<file path="config.mk">
export PLATFORM = asap7
export DESIGN_NAME = updown_counter_fsm
export DESIGN_NICKNAME = d
export VERILOG_FILES = /design/src/rtl/updown_counter_pkg.sv /design/src/rtl/updown_counter_fsm_next.sv /design/src/rtl/updown_counter_fsm.sv
export SDC_FILE = /design/constraint.sdc
export NUM_CORES = 1
export LEC_CHECK = 0
export ABC_CLOCK_PERIOD_IN_PS = 340
export BUFFER_PORTS_ARGS = -buffer_cell BUFx2_ASAP7_75t_R
export CAP_MARGIN = 10
export CORE_AREA = 1 1 5.1 5.3
export CORNER = BC
export CTS_CLUSTER_DIAMETER = 10
export DETAILED_ROUTE_END_ITERATION = 8
export DIE_AREA = 0 0 6.1 6.3
export GPL_TIMING_DRIVEN = 1
export PLACE_DENSITY_LB_ADDON = 0.1
export SLEW_MARGIN = 10
export SYNTH_ARGS = -nofsm -noshare
export SYNTH_HDL_FRONTEND = slang
export SYNTH_HIERARCHICAL = 1
export SYNTH_MINIMUM_KEEP_SIZE = 0
export SYNTH_SLANG_ARGS = --single-unit
</file>
<file path="constraint.sdc">
# times in ps, capacitances in fF
create_clock -name clk -period 340 [get_ports clk]
set_clock_uncertainty 15 [all_clocks]
set_input_delay 51 -clock clk [delete_from_list [all_inputs] [get_ports clk]]
set_output_delay 51 -clock clk [all_outputs]
set_load 5 [all_outputs]
</file>
<file path="src/rtl/updown_counter_pkg.sv">
// Shared constants and helpers for the modulo-N up/down counter.
package updown_counter_pkg;

  // Direction encoding on the dir input.
  localparam logic DIR_UP   = 1'b0;
  localparam logic DIR_DOWN = 1'b1;

  // Legal configurations: the state must fit WIDTH bits and the count range
  // must contain at least two states.
  function automatic bit params_legal(input int width, input int modulus);
    return (width >= 1) && (width <= 30) &&
           (modulus >= 2) && (modulus <= (1 << width));
  endfunction

  // Binary-reflected Gray code of value, limited to the low width bits.
  function automatic logic [31:0] to_gray(input logic [31:0] value, input int width);
    logic [31:0] mask;
    mask = (width >= 32) ? '1 : ((32'd1 << width) - 32'd1);
    return (value ^ (value >> 1)) & mask;
  endfunction

endpackage

</file>
<file path="src/rtl/updown_counter_fsm_next.sv">
// counter_next_logic: combinational next-state and terminal-count logic.
// Build option: UDC_SATURATE_EN makes the count hold at its limits instead of wrapping.
module counter_next_logic
  import updown_counter_pkg::*;
#(
  parameter int WIDTH   = 2,
  parameter int MODULUS = 4
) (
  input  logic [WIDTH-1:0] s,
  input  logic             x,
  input  logic             dir,
  input  logic             ld,
  input  logic [WIDTH-1:0] d,
  output logic [WIDTH-1:0] n,
  output logic             tc
);

  // Comparisons run one bit wider than the state so that MODULUS = 2**WIDTH
  // is representable and no wrap ever comes from truncation.
  localparam int             WX    = WIDTH + 1;
  localparam logic [WX-1:0]  MOD_X = WX'(MODULUS);
  localparam logic [WX-1:0]  MAX_X = WX'(MODULUS - 1);
  localparam logic [WIDTH-1:0] MAX_W = WIDTH'(MODULUS - 1);

  logic [WX-1:0] s_ext;
  logic [WX-1:0] d_ext;
  logic          at_limit;

  assign s_ext    = {1'b0, s};
  assign d_ext    = {1'b0, d};
  assign at_limit = (dir == DIR_UP) ? (s_ext == MAX_X) : (s_ext == '0);

  // Priority: load, then count, then hold.
  always_comb begin
    // NOTE: every output gets a default first so no path can infer a latch.
    n  = s;
    tc = 1'b0;
    if (ld) begin
      n = (d_ext < MOD_X) ? d : '0;
    end else if (x) begin
      tc = at_limit;
      if (at_limit) begin
`ifdef UDC_SATURATE_EN
        n = s;
`else
        n = (dir == DIR_UP) ? '0 : MAX_W;
`endif
      end else if (dir == DIR_DOWN) begin
        n = s - WIDTH'(1);
      end else begin
        n = s + WIDTH'(1);
      end
    end
  end

endmodule

</file>
<file path="src/rtl/updown_counter_fsm.sv">
// updown_counter_fsm: modulo-N up/down counter with load, terminal count and
// optional Gray output. Build option: UDC_SATURATE_EN (saturate instead of wrap).
module updown_counter_fsm
  import updown_counter_pkg::*;
#(
  parameter int WIDTH    = 2,
  parameter int MODULUS  = 4,
  parameter int GRAY_OUT = 0
) (
  input  logic             clk,
  input  logic             rst,
  input  logic             x,
  input  logic             dir,
  input  logic             ld,
  input  logic [WIDTH-1:0] d,
  output logic [WIDTH-1:0] y,
  output logic [WIDTH-1:0] s,
  output logic [WIDTH-1:0] n,
  output logic             tc
);

  generate
    if (!params_legal(WIDTH, MODULUS)) begin : g_bad_params
      $error("updown_counter_fsm: MODULUS must lie in 2..2**WIDTH");
    end
  endgenerate

  logic [WIDTH-1:0] n_raw;
  logic             tc_raw;

  counter_next_logic #(
    .WIDTH   (WIDTH),
    .MODULUS (MODULUS)
  ) u_next (
    .s   (s),
    .x   (x),
    .dir (dir),
    .ld  (ld),
    .d   (d),
    .n   (n_raw),
    .tc  (tc_raw)
  );

  // While reset is held the visible next state and flag read as zero.
  assign n  = rst ? n_raw : '0;
  assign tc = rst & tc_raw;

  // State register, cleared asynchronously.
  always_ff @(posedge clk or negedge rst) begin
    // NOTE: sequential state uses non-blocking assignment to avoid update races.
    if (!rst) s <= '0;
    else      s <= n_raw;
  end

  // Moore output encoder.
  generate
    if (GRAY_OUT != 0) begin : g_gray
      assign y = WIDTH'(to_gray(32'(s), WIDTH));
    end else begin : g_bin
      assign y = s;
    end
  endgenerate

endmodule

</file>
==> summary.txt, run 1 <==
Outcome
  – Outcome: finished, final reports clean

Die
  – Die H: between 6 and 7 um
  – Die Span X: 6.100 um
  – Initial Util: ~17%
  – Die Footprint: 38.43 sq um
  – Num ports: 14
  – Placement row count: 15
  – Total core area: 16.40 sq um

Pwr
  – Clock power share: a little under a third
  – Psw: slightly below 0.00002 W
  – Leak: approximately 2.4 nW
  – Switch share: 38.91%
  – Sequential power share: roughly a fifth
  – PD cells: 10510 mW/mm^2
  – Combinational group share of total power: a little under 50%
  – Int Pwr: just over 0.00003 W
  – Worst VDD drop: roughly 1.9 mV

Routing
  – Vias: 250
  – DRC Markers: 0
  – First DRT Iteration DRCs: 12
  – WL final: approximately 67 um
  – Routed vias/inst: approximately 3.5
  – Post-DRT Antenna Nets: 0
  – DR WL/cell: 0.9306 um
  – Drt first pass iters: 2

Setup path
  – Buf/Inv on CP: 2
  – CP Cell Sequence: INVx1 > XOR2x1 > NOR3x1 > OR4x1 > AND2x2 > BUFx2
  – Critical path peak fanout: 6
  – Crit path max-delay family: simple AND/OR/NAND/NOR gates
  – Critical path type: flop to output pin
  – Req. time, crit path: approximately 270 ps
  – WP data arrival: roughly 190 ps
  – Setup crit end kind: output pin
  – Startpoint Class: flop
  – Critical path's largest stage delay: between 30 and 40 ps
  – Worst R2R Setup Slack: around 190 ps
  – Critical path's slowest cell: DFFASRHQNx1

Timing
  – Slew HR: 87.48%
  – Hold_ws: about 7.6 ps
  – Setup ws final: around 87 ps
  – Fin crit share: 74.32%
  – Peak Freq: 3.958 GHz
  – Final hold vios: 0
  – Max Transition Viols Final: 0
  – Unrepaired setup endpoints after global routing: false
  – Worst Tran Pin Value: roughly 40 ps
  – Final worst path period need: 252.7 ps
  – Setup TNS: 0 ps
  – Final setup fails: 0

Finish
  – Fin cells: between 70 and 80
  – Register area: about 0.76 sq um
  – Nets@finish: 51
  – Area grow syn2layout: 67.84%
  – Max FFs per register: 2
  – Multi-input logic area: around 1.6 sq um
  – Layout fillers: 96
  – Commonest non-fill, non-tap cell in the layout: BUFx2
  – Largest registers: s: 2 flops
  – Largest reg by FF count: s
  – Commonest non-fill, non-tap cells in the layout: BUFx2 (16), INVx1 (7), AND2x2 (5)
  – Layout cell share with drive strength beyond 1: roughly 55%
  – # diodes: 0

Clocking
  – CTS tree: done
  – Post-CTS Setup Inserts: 0
  – H-tree Lvls: 1
  – Clk Latency, worst-skew pair: between 20 and 25 ps
  – Num CTS Buffers: 3
  – Reg clk slew, reported paths: between 5 and 6 ps
  – Clock tree buffer depth: 2
  – Post-CTS Resized: 0
  – CTS sink cnt: 2
  – Root buf cell: BUFx2
  – Hold buffers post-CTS: 0

Global route
  – Global route overflow: 0
  – Vias in the first global route: around 280
  – Total GRT Usage: roughly 2.4%
  – Largest net degree at the start of global routing: 7
  – First-pass GRT wire length: between 100 and 150 um

Place
  – GP Congestion: around 0.46
  – Pre-CTS setup slack: 109.8 ps
  – Inst Count DP: 69
  – # port buffers: 13
  – Post-DP HPWL: between 50 and 60 um

Flow run
  – Max cap viols: 0

Logic synthesis
  – #FFs+latches synth: 2
  – Syn. warnings: 33
  – Sequential fraction of the synthesis area: 26.53%
  – Unique masters post-synth: 13
  – Post-Syn Instances: 27
  – Synthesized area: 2.858 sq um
  – Average size of a mapped cell: 0.1059 sq um

Min path
  – Worst Hold Class: input pin to async pin
worst register-to-register path: cells and delay by family (launching register included):
| family | cells | stage delay [ps] |
|---|---|---|
| simple gates | 2 | 38 |
| flops | 1 | 37 |
| xor+xnor | 1 | 25 |
| buf+inv | 1 | 22 |
per-layer routing:
metal	wire (um)	vias to the layer above	global-route usage [%]
M5	4	0	2.394
M7	0	-	0
M1	-	108	-
M2	22	118	4.192
M3	28	20	4.150
M6	0	0	0
M4	11	4	1.491
Yosys cell counts:
master / instances / area [sq um]
OR4x1: 1 / 0.1021
INVx1: 7 / 0.3062
DFFASRHQNx1: 2 / 0.7582
AND2x2: 5 / 0.4374
TIEHIx1: 1 / 0.04374
AND4x1: 1 / 0.1021
XOR2x2: 1 / 0.1604
OA211x2: 1 / 0.1166
NOR3x1: 1 / 0.1604
AND3x1: 3 / 0.2624
AO21x1: 1 / 0.08748
BUFx2: 2 / 0.1458
XOR2x1: 1 / 0.1750
area by class of cell:
type                    count  share of cell area, %
inverters                   7                  6.383
multi-input cells          15                  33.43
well taps                  30                  18.24
tie cells                   2                  1.824
clock buffers               3                  4.559
repair buffers             13                  19.76
flip-flops and latches      2                  15.81
final timing paths:
path                                 from             end  cells after the start
setup / recovery           s[0]$_DFF_PN0_            n[1]                      6
hold / removal                        rst  s[1]$_DFF_PN0_                      1
setup reg to reg           s[0]$_DFF_PN0_  s[1]$_DFF_PN0_                      4
hold reg to reg            s[1]$_DFF_PN0_  s[1]$_DFF_PN0_                      3
max in group asynchronous             rst  s[0]$_DFF_PN0_                      1
min in group clk                     d[0]  s[0]$_DFF_PN0_                      3
power by group through the flow:
stage,combinational (W),sequential [W],clock [W]
after floorplan,0.0000190,0.00000955,0
after global placement,0.0000250,0.00000960,0
after detailed placement,0.0000252,0.00000957,0
after CTS,0.0000253,0.00000949,0.0000161
after global routing,0.0000262,0.00000954,0.0000169
final,0.0000250,0.00000948,0.0000159
through the flow:
| stage | instance area (sq um) | total power [W] | util, % |
|---|---|---|---|
| 2_1_floorplan | 2.901 | 0.00002855 | - |
| 3_3_place_gp | 4.578 | 0.00003463 | 27.91 |
| 3_5_place_dp | 4.578 | 0.00003480 | 27.91 |
| 4_1_cts | 4.797 | 0.00005091 | 29.24 |
| 5_1_grt | 4.797 | 0.00005263 | 29.24 |
| 6_report | 4.797 | 0.00005041 | 29.24 |
cells by family (layout without fill, tap and decap cells):
kind of cell,Yosys count,in the layout,share of synthesized area (%)
buffers and inverters,9,23,15.82
xor gates and xnor gates,2,2,11.73
DFF,2,2,26.53
and+or+nand+nor,11,11,37.24
other,1,2,1.531
AOI/OAI and AO/OA,2,2,7.143
Note: power is estimated with default switching activity, not from simulation.
==> run 2, diff against run 1 <==
Settings changed: ABC_AREA from default to 1, ABC_CLOCK_PERIOD_IN_PS 340 to 210.
Clock period 340 ps to 210 ps, I/O delays scaled along.
==> run 2 against run 1 <==
  * Non-clock buffer count grew 5
  * Register-to-register slack worse by 140 ps
  * Final cell count increased by 8.3%
  * Via count grew 17%
  * Sequential cell count did not move
  * Wire length grew 4.5%
  * Utilization grew 4.4 points
  * Final area is 15% higher
  * Sequential power is 59% higher
  * Power grew 66%
  * Combinational power rose by 68%
==> summary.txt, run 2 <==
Timing
  – Max Transition Viols Final: 0 (unchanged)
  – Final hold vios: 0 (unchanged)
  – Unrepaired setup endpoints after global routing: true
  – Slew HR: 92.34% (+4.9 points)
  – Final setup fails: 0 (unchanged)
  – Fin crit share: between 90% and 100%
  – Peak Freq: about 4.8 GHz
  – Setup ws final: 0.5341 ps (-86.79 ps)
  – Final worst path period need: between 200 and 250 ps
  – Worst Tran Pin Value: 24.51 ps (-15.56 ps)

Pwr
  – PD cells: 15140 mW/mm^2 (+44%)
  – Leak: 2.815 nW (+16%)
  – Final Power: 0.00008345 W (+66%)
  – Worst VDD drop: 1.985 mV (+4.5%)

Finish
  – Area grow syn2layout: 80.87%
  – Max FFs per register: 2 (unchanged)
  – Post-route cell area: 5.511 sq um (+15%)
  – # diodes: 0 (unchanged)
  – Commonest non-fill, non-tap cells in the layout: BUFx2 (17), INVx1 (4), INVx2 (3), AND2x2 (3), BUFx3 (3)
  – Nets@finish: 57 (+12%)
  – Multi-input logic area: 1.793 sq um (+12%)
  – Final core utilization: 33.60% (+4.4 points)
  – Register area: 0.7582 sq um (unchanged)
  – Commonest non-fill, non-tap cell in the layout: BUFx2
  – Largest registers: s: 2 flops
  – Layout fillers: 101 (+5.2%)
  – Largest reg by FF count: s
  – Layout cell share with drive strength beyond 1: 60.42% (+5.7 points)
  – Fin cells: 78 (+8.3%)

Setup path
  – Setup crit end kind: output pin
  – CP Cell Sequence: INVx2 > XNOR2x1 > OAI21x1 > NAND2x1 > AOI21x1 > AND2x2 > BUFx6f
  – Req. time, crit path: 164 ps (-111 ps)
  – Critical path type: flop to output pin
  – Critical path's largest stage delay: 40 ps (+3 ps)
  – Startpoint Class: flop
  – Buf/Inv on CP: 2 (unchanged)
  – Crit path max-delay family: flip-flops
  – WP data arrival: 163 ps (-24 ps)
  – Critical path peak fanout: 5 (-1)
  – Critical path's slowest cell: DFFASRHQNx1

Die
  – Die Footprint: 38.43 sq um (unchanged)
  – Num ports: 14 (unchanged)
  – Placement row count: 15 (unchanged)
  – Die Span X: 6.100 um (unchanged)
  – Total core area: 16.40 sq um (unchanged)
  – Die H: 6.300 um (unchanged)
  – Initial Util: 18.58% (+1.2 points)

Global route
  – Largest net degree at the start of global routing: 6 (-1)
  – First-pass GRT wire length: 120 um (+8.1%)
  – Vias in the first global route: 313 (+11%)
  – Global route overflow: 0 (unchanged)
  – Total GRT Usage: 2.577% (+0.14 points)

Place
  – DP Area: 4.768 sq um (+4.1%)
  – Post-DP HPWL: 59.20 um (+3.1%)
  – GP Congestion: 0.4774 (+4.4%)
  – Inst Count DP: 70 (+1.4%)
  – # port buffers: 13 (unchanged)
  – Pre-CTS setup slack: 14.36 ps (-95.47 ps)

Logic synthesis
  – Top cells by area, synth: DFFASRHQNx1 (25%), INVx1 (10%), AND2x2 (8.6%), AND3x1 (5.7%), NOR2x1 (5.7%)
  – Synth Flop Type: DFFASRHQNx1
  – #FFs+latches synth: 2 (unchanged)
  – Count leader, synth: INVx1
  – Top cells by instance count after synthesis: INVx1 (7), AND2x2 (3)
  – Syn. warnings: 33 (unchanged)
  – Sequential fraction of the synthesis area: 24.88% (-1.7 points)
  – Asr flop ratio synth: 100.0% (unchanged)
  – Unique masters post-synth: 16 (+3)
  – Average size of a mapped cell: 0.1088 sq um (+2.8%)
  – Synth area leader: DFFASRHQNx1
  – Synth top area share: 24.88% (-1.7 points)
  – Synthesized area: 3.047 sq um (+6.6%)
  – Post-Syn Instances: 28 (+3.7%)

Clocking
  – CTS sink cnt: 2 (unchanged)
  – Num CTS Buffers: 3 (unchanged)
  – CTS tree: done
  – Reg clk slew, reported paths: 5 ps (about the same)
  – Clk Latency, worst-skew pair: 24 ps (about the same)
  – Root buf cell: BUFx2
  – H-tree Lvls: 1 (unchanged)
  – Clock tree buffer depth: 2 (unchanged)

Routing
  – DRC Markers: 0 (unchanged)
  – Vias: 292 (+17%)
  – DR WL/cell: 0.8974 um (-3.6%)
  – First DRT Iteration DRCs: 0 (-12)
  – Routed vias/inst: 3.744 (+7.8%)
  – WL final: 70 um (+4.5%)
  – Post-DRT Antenna Nets: 0 (unchanged)
  – Drt first pass iters: 1 (-1)

Min path
  – Worst Hold Class: input pin to flop

Flow run
  – Max cap viols: 0 (unchanged)

Outcome
  – Outcome: finished, final reports clean
[run 2: routing by layer]
layer | vias up | wire length (um) | track usage, %
M7 | - | 0 | 0
M6 | 0 | 0 | 0
M5 | 0 | 5 | 1.959
M4 | 4 | 13 | 2.752
M3 | 24 | 29 | 4.150
M2 | 143 | 22 | 4.197
M1 | 121 | - | -
[run 2: power breakdown]
group,internal [W],switching (W)
combinational,0.0000187,0.0000233
sequential,0.0000143,0.000000835
clock,0.0000186,0.00000765
[run 2: cells by family after synthesis]
group	share of synthesized area, %
AND/OR/NAND/NOR	28.23
buffers and inverters	14.83
AO/OA/AOI/OAI	19.14
XOR/XNOR	11.48
flip-flops	24.88
other	1.435
[run 2: what timing repair did]
item,in CTS,in global routing
pin swaps,4,3
endpoints found under the setup margin,3,3
cloned,0,0
endpoints found under the hold margin,2,0
gates resized for setup,4,2
setup buffers,2,1
hold buffers,2,0
[run 2: cell type report]
cell class | count | share of cell area [%]
clock buffer | 3 | 3.968
inverter | 7 | 6.349
multi-input combinational | 16 | 32.54
sequential | 2 | 13.76
tap | 30 | 15.87
tie | 2 | 1.587
timing repair buffer | 18 | 25.93
[run 2: through the flow]
step                      setup TNS [ps]  hold slack [ps]
after floorplan                        0          -0.4035
after global placement                 0            13.31
after detailed placement               0            13.70
after CTS                         -1.902            8.507
after global routing              -4.819            8.132
final                                  0            8.393
[run 2: final timing paths]
kind / start / to / slack (ps) / cells past startpoint
max: s[0]$_DFF_PN0_ / n[1] / 0.5 / 7
min: d[0] / s[0]$_DFF_PN0_ / 8 / 2
max reg2reg: s[0]$_DFF_PN0_ / s[1]$_DFF_PN0_ / 48 / 7
min reg2reg: s[0]$_DFF_PN0_ / s[0]$_DFF_PN0_ / 58 / 4
max in group asynchronous: rst / s[1]$_DFF_PN0_ / 156 / 3
min in group asynchronous: rst / s[0]$_DFF_PN0_ / 11 / 3
==> run 3, diff against run 2 <==
Settings changed: SYNTH_HIERARCHICAL 1 to default, SYNTH_MINIMUM_KEEP_SIZE 0 to default.
==> run 3 against run 2 <==
  * Die area did not move
  * Non-clock buffer count is the same
  * Count of clock-buffer cells in the layout unchanged
  * Sequential cell count unchanged
  * Fmax grew 0.46%
  * Highest routed layer unchanged
==> summary.txt, run 3 <==
Pwr
  – Sequential power share: 19.4% (+1.3 points)
  – Switch share: 39.41% (+1.3 points)
  – Worst VDD drop: 2.351 mV (+18%)
  – Leak: 2.856 nW (+1.5%)
  – Int Pwr: 0.00005151 W (-0.31%)
  – Psw: 0.00003351 W (+5.5%)
  – PD cells: 15150 mW/mm^2 (about the same)
  – Final Power: 0.00008502 W (+1.9%)
  – Clock power share: 30.3% (-1.2 points)
  – Combinational group share of total power: 50.3% (about the same)

Place
  – GP Congestion: 0.4660 (-2.4%)
  – # port buffers: 13 (unchanged)
  – Post-DP HPWL: 57.30 um (-3.2%)

Timing
  – Hold_ws: 9.251 ps (+0.8581 ps)
  – Slew HR: 87.74% (-4.6 points)
  – Final hold vios: 0 (unchanged)
  – Worst Tran Pin Value: 39.22 ps (+14.71 ps)
  – Max Transition Viols Final: 0 (unchanged)
  – Final worst path period need: 208.5 ps (-0.9518 ps)
  – Peak Freq: 4.796 GHz (+0.46%)
  – Fin crit share: 99.29% (-0.45 points)
  – Final setup fails: 0 (unchanged)
  – Unrepaired setup endpoints after global routing: true

Finish
  – Commonest non-fill, non-tap cell in the layout: BUFx2
  – Area grow syn2layout: 76.63%
  – Nets@finish: 57 (unchanged)
  – Max FFs per register: 2 (unchanged)
  – Layout cell share with drive strength beyond 1: 58.33% (-2.1 points)
  – # diodes: 0 (unchanged)
  – Largest registers: s: 2 flops
  – Largest reg by FF count: s
  – Commonest non-fill, non-tap cells in the layout: BUFx2 (16), INVx1 (5), BUFx3 (4)

Setup path
  – Critical path type: flop to output pin
  – Crit path max-delay family: flip-flops
  – CP Cell Sequence: BUFx3 > AOI21x1 > NAND3x1 > NAND3x1 > AOI21x1 > BUFx3
  – Critical path peak fanout: 3 (-2)
  – Critical path's slowest cell: DFFASRHQNx1
  – Worst R2R Setup Slack: 54 ps (+6 ps)
  – Setup crit end kind: output pin
  – Req. time, crit path: 164 ps (about the same)
  – WP data arrival: 162 ps (about the same)
  – Buf/Inv on CP: 2 (unchanged)
  – Startpoint Class: flop
  – Critical path's largest stage delay: 53 ps (+13 ps)

Routing
  – Routed vias/inst: 3.526 (-5.8%)
  – DR WL/cell: 0.8846 um (-1.4%)
  – Vias: 275 (-5.8%)
  – Post-DRT Antenna Nets: 0 (unchanged)
  – WL final: 69 um (-1.4%)
  – DRC Markers: 0 (unchanged)
  – First DRT Iteration DRCs: 1 (+1)
  – Drt first pass iters: 2 (+1)

Logic synthesis
  – Synth top area share: 23.85% (-1.0 points)
  – Synth Flop Type: DFFASRHQNx1
  – Synthesized area: 3.178 sq um (+4.3%)
  – Count leader, synth: INVx1
  – Unique masters post-synth: 17 (+1)
  – Synth area leader: DFFASRHQNx1
  – Post-Syn Instances: 28 (unchanged)
  – Top cells by area, synth: DFFASRHQNx1 (24%), NAND3x1 (10%), AOI21x1 (7.3%), OAI21x1 (7.3%), INVx1 (6.9%)
  – Syn. warnings: 1 (-97%)
  – Sequential fraction of the synthesis area: 23.85% (-1.0 points)
  – Asr flop ratio synth: 100.0% (unchanged)
  – Average size of a mapped cell: 0.1135 sq um (+4.3%)
  – #FFs+latches synth: 2 (unchanged)

Clocking
  – CTS sink cnt: 2 (unchanged)
  – H-tree Lvls: 1 (unchanged)
  – Root buf cell: BUFx2
  – Clock tree buffer depth: 2 (unchanged)
  – CTS tree: done
  – Num CTS Buffers: 3 (unchanged)
  – Reg clk slew, reported paths: 5 ps (about the same)
  – Clk Latency, worst-skew pair: 24 ps (about the same)

Die
  – Die Footprint: 38.43 sq um (unchanged)
  – Total core area: 16.40 sq um (unchanged)
  – Die H: 6.300 um (unchanged)
  – Placement row count: 15 (unchanged)
  – Initial Util: 19.38% (+0.80 points)
  – Die Span X: 6.100 um (unchanged)
  – Num ports: 14 (unchanged)

Flow run
  – Max cap viols: 0 (unchanged)

Global route
  – Global route overflow: 0 (unchanged)
  – Vias in the first global route: 305 (-2.6%)
  – Total GRT Usage: 2.615% (+0.037 points)
  – First-pass GRT wire length: 119 um (-0.83%)
  – Largest net degree at the start of global routing: 6 (unchanged)

Outcome
  – Outcome: finished, final reports clean

Min path
  – Worst Hold Class: input pin to flop
[run 3: path summary, 6_finish.rpt]
check	cells after the start	from	end
worst max-delay path	6	s[0]$_DFF_PN0_	n[1]
worst min-delay path	3	d[1]	s[1]$_DFF_PN0_
worst max register to register	6	s[0]$_DFF_PN0_	s[1]$_DFF_PN0_
worst min register to register	4	s[1]$_DFF_PN0_	s[1]$_DFF_PN0_
max in group asynchronous	3	rst	s[0]$_DFF_PN0_
min in group asynchronous	3	rst	s[1]$_DFF_PN0_
[run 3: timing repair]
action	CTS	global route
pin swaps	0	2
setup buffers	2	1
gates resized for setup	1	3
endpoints found under the hold margin	2	0
hold buffers	2	0
endpoints found under the setup margin	2	2
[run 3: cell type report]
class                      count  area (sq um)
tie                            2       0.08748
multi-input combinational     16         1.852
sequential                     2        0.7582
inverter                       7        0.3791
clock buffer                   3        0.2187
tap                           30        0.8748
fill                         105         10.79
timing repair buffer          18         1.443
[run 3: logic make-up (layout without fill, tap and decap cells)]
family | count (synthesis) | count (layout) | synth area share (%)
compound gates | 7 | 7 | 24.31
xor+xnor | 1 | 1 | 5.505
buf+inv | 9 | 28 | 16.51
flops | 2 | 2 | 23.85
other cells | 1 | 2 | 1.376
simple gates | 8 | 8 | 28.44
[run 3: per-stage QoR]
| stage | area [sq um] | std cells | utilization [%] | setup slack [ps] | TNS, ps |
|---|---|---|---|---|---|
| after floorplan | 3.222 | 29 | - | 28.58 | 0 |
| after global placement | 4.899 | 70 | 29.87 | 19.80 | 0 |
| after detailed placement | 4.899 | 70 | 29.87 | 19.88 | 0 |
| after CTS | 5.453 | 77 | 33.24 | 0.2699 | 0 |
| after global routing | 5.613 | 78 | 34.22 | -2.589 | -2.863 |
| final | 5.613 | 78 | 34.22 | 1.486 | 0 |
[run 3: worst reg2reg max path: stages (launching register included)]
cell and delay, ps:
DFFASRHQNx1 52, BUFx3 19, AOI21x1 9, NAND3x1 12
NAND3x1 12, BUFx3 15, NAND2x1 7
[run 3: power groups by stage]
stage | registers, W | clock network, W | logic (W)
after floorplan | 0.0000171 | 0 | 0.0000272
after global placement | 0.0000172 | 0 | 0.0000364
after detailed placement | 0.0000172 | 0 | 0.0000365
after CTS | 0.0000165 | 0.0000262 | 0.0000410
after global routing | 0.0000167 | 0.0000276 | 0.0000444
final | 0.0000165 | 0.0000257 | 0.0000428
[run 3: layer usage]
layer,vias up,global-route usage (%),wire length [um]
M1,121,-,-
M2,131,4.392,28
M3,16,4.719,29
M4,7,2.408,8
M5,0,1.523,3
M6,0,0,0
M7,-,0,0
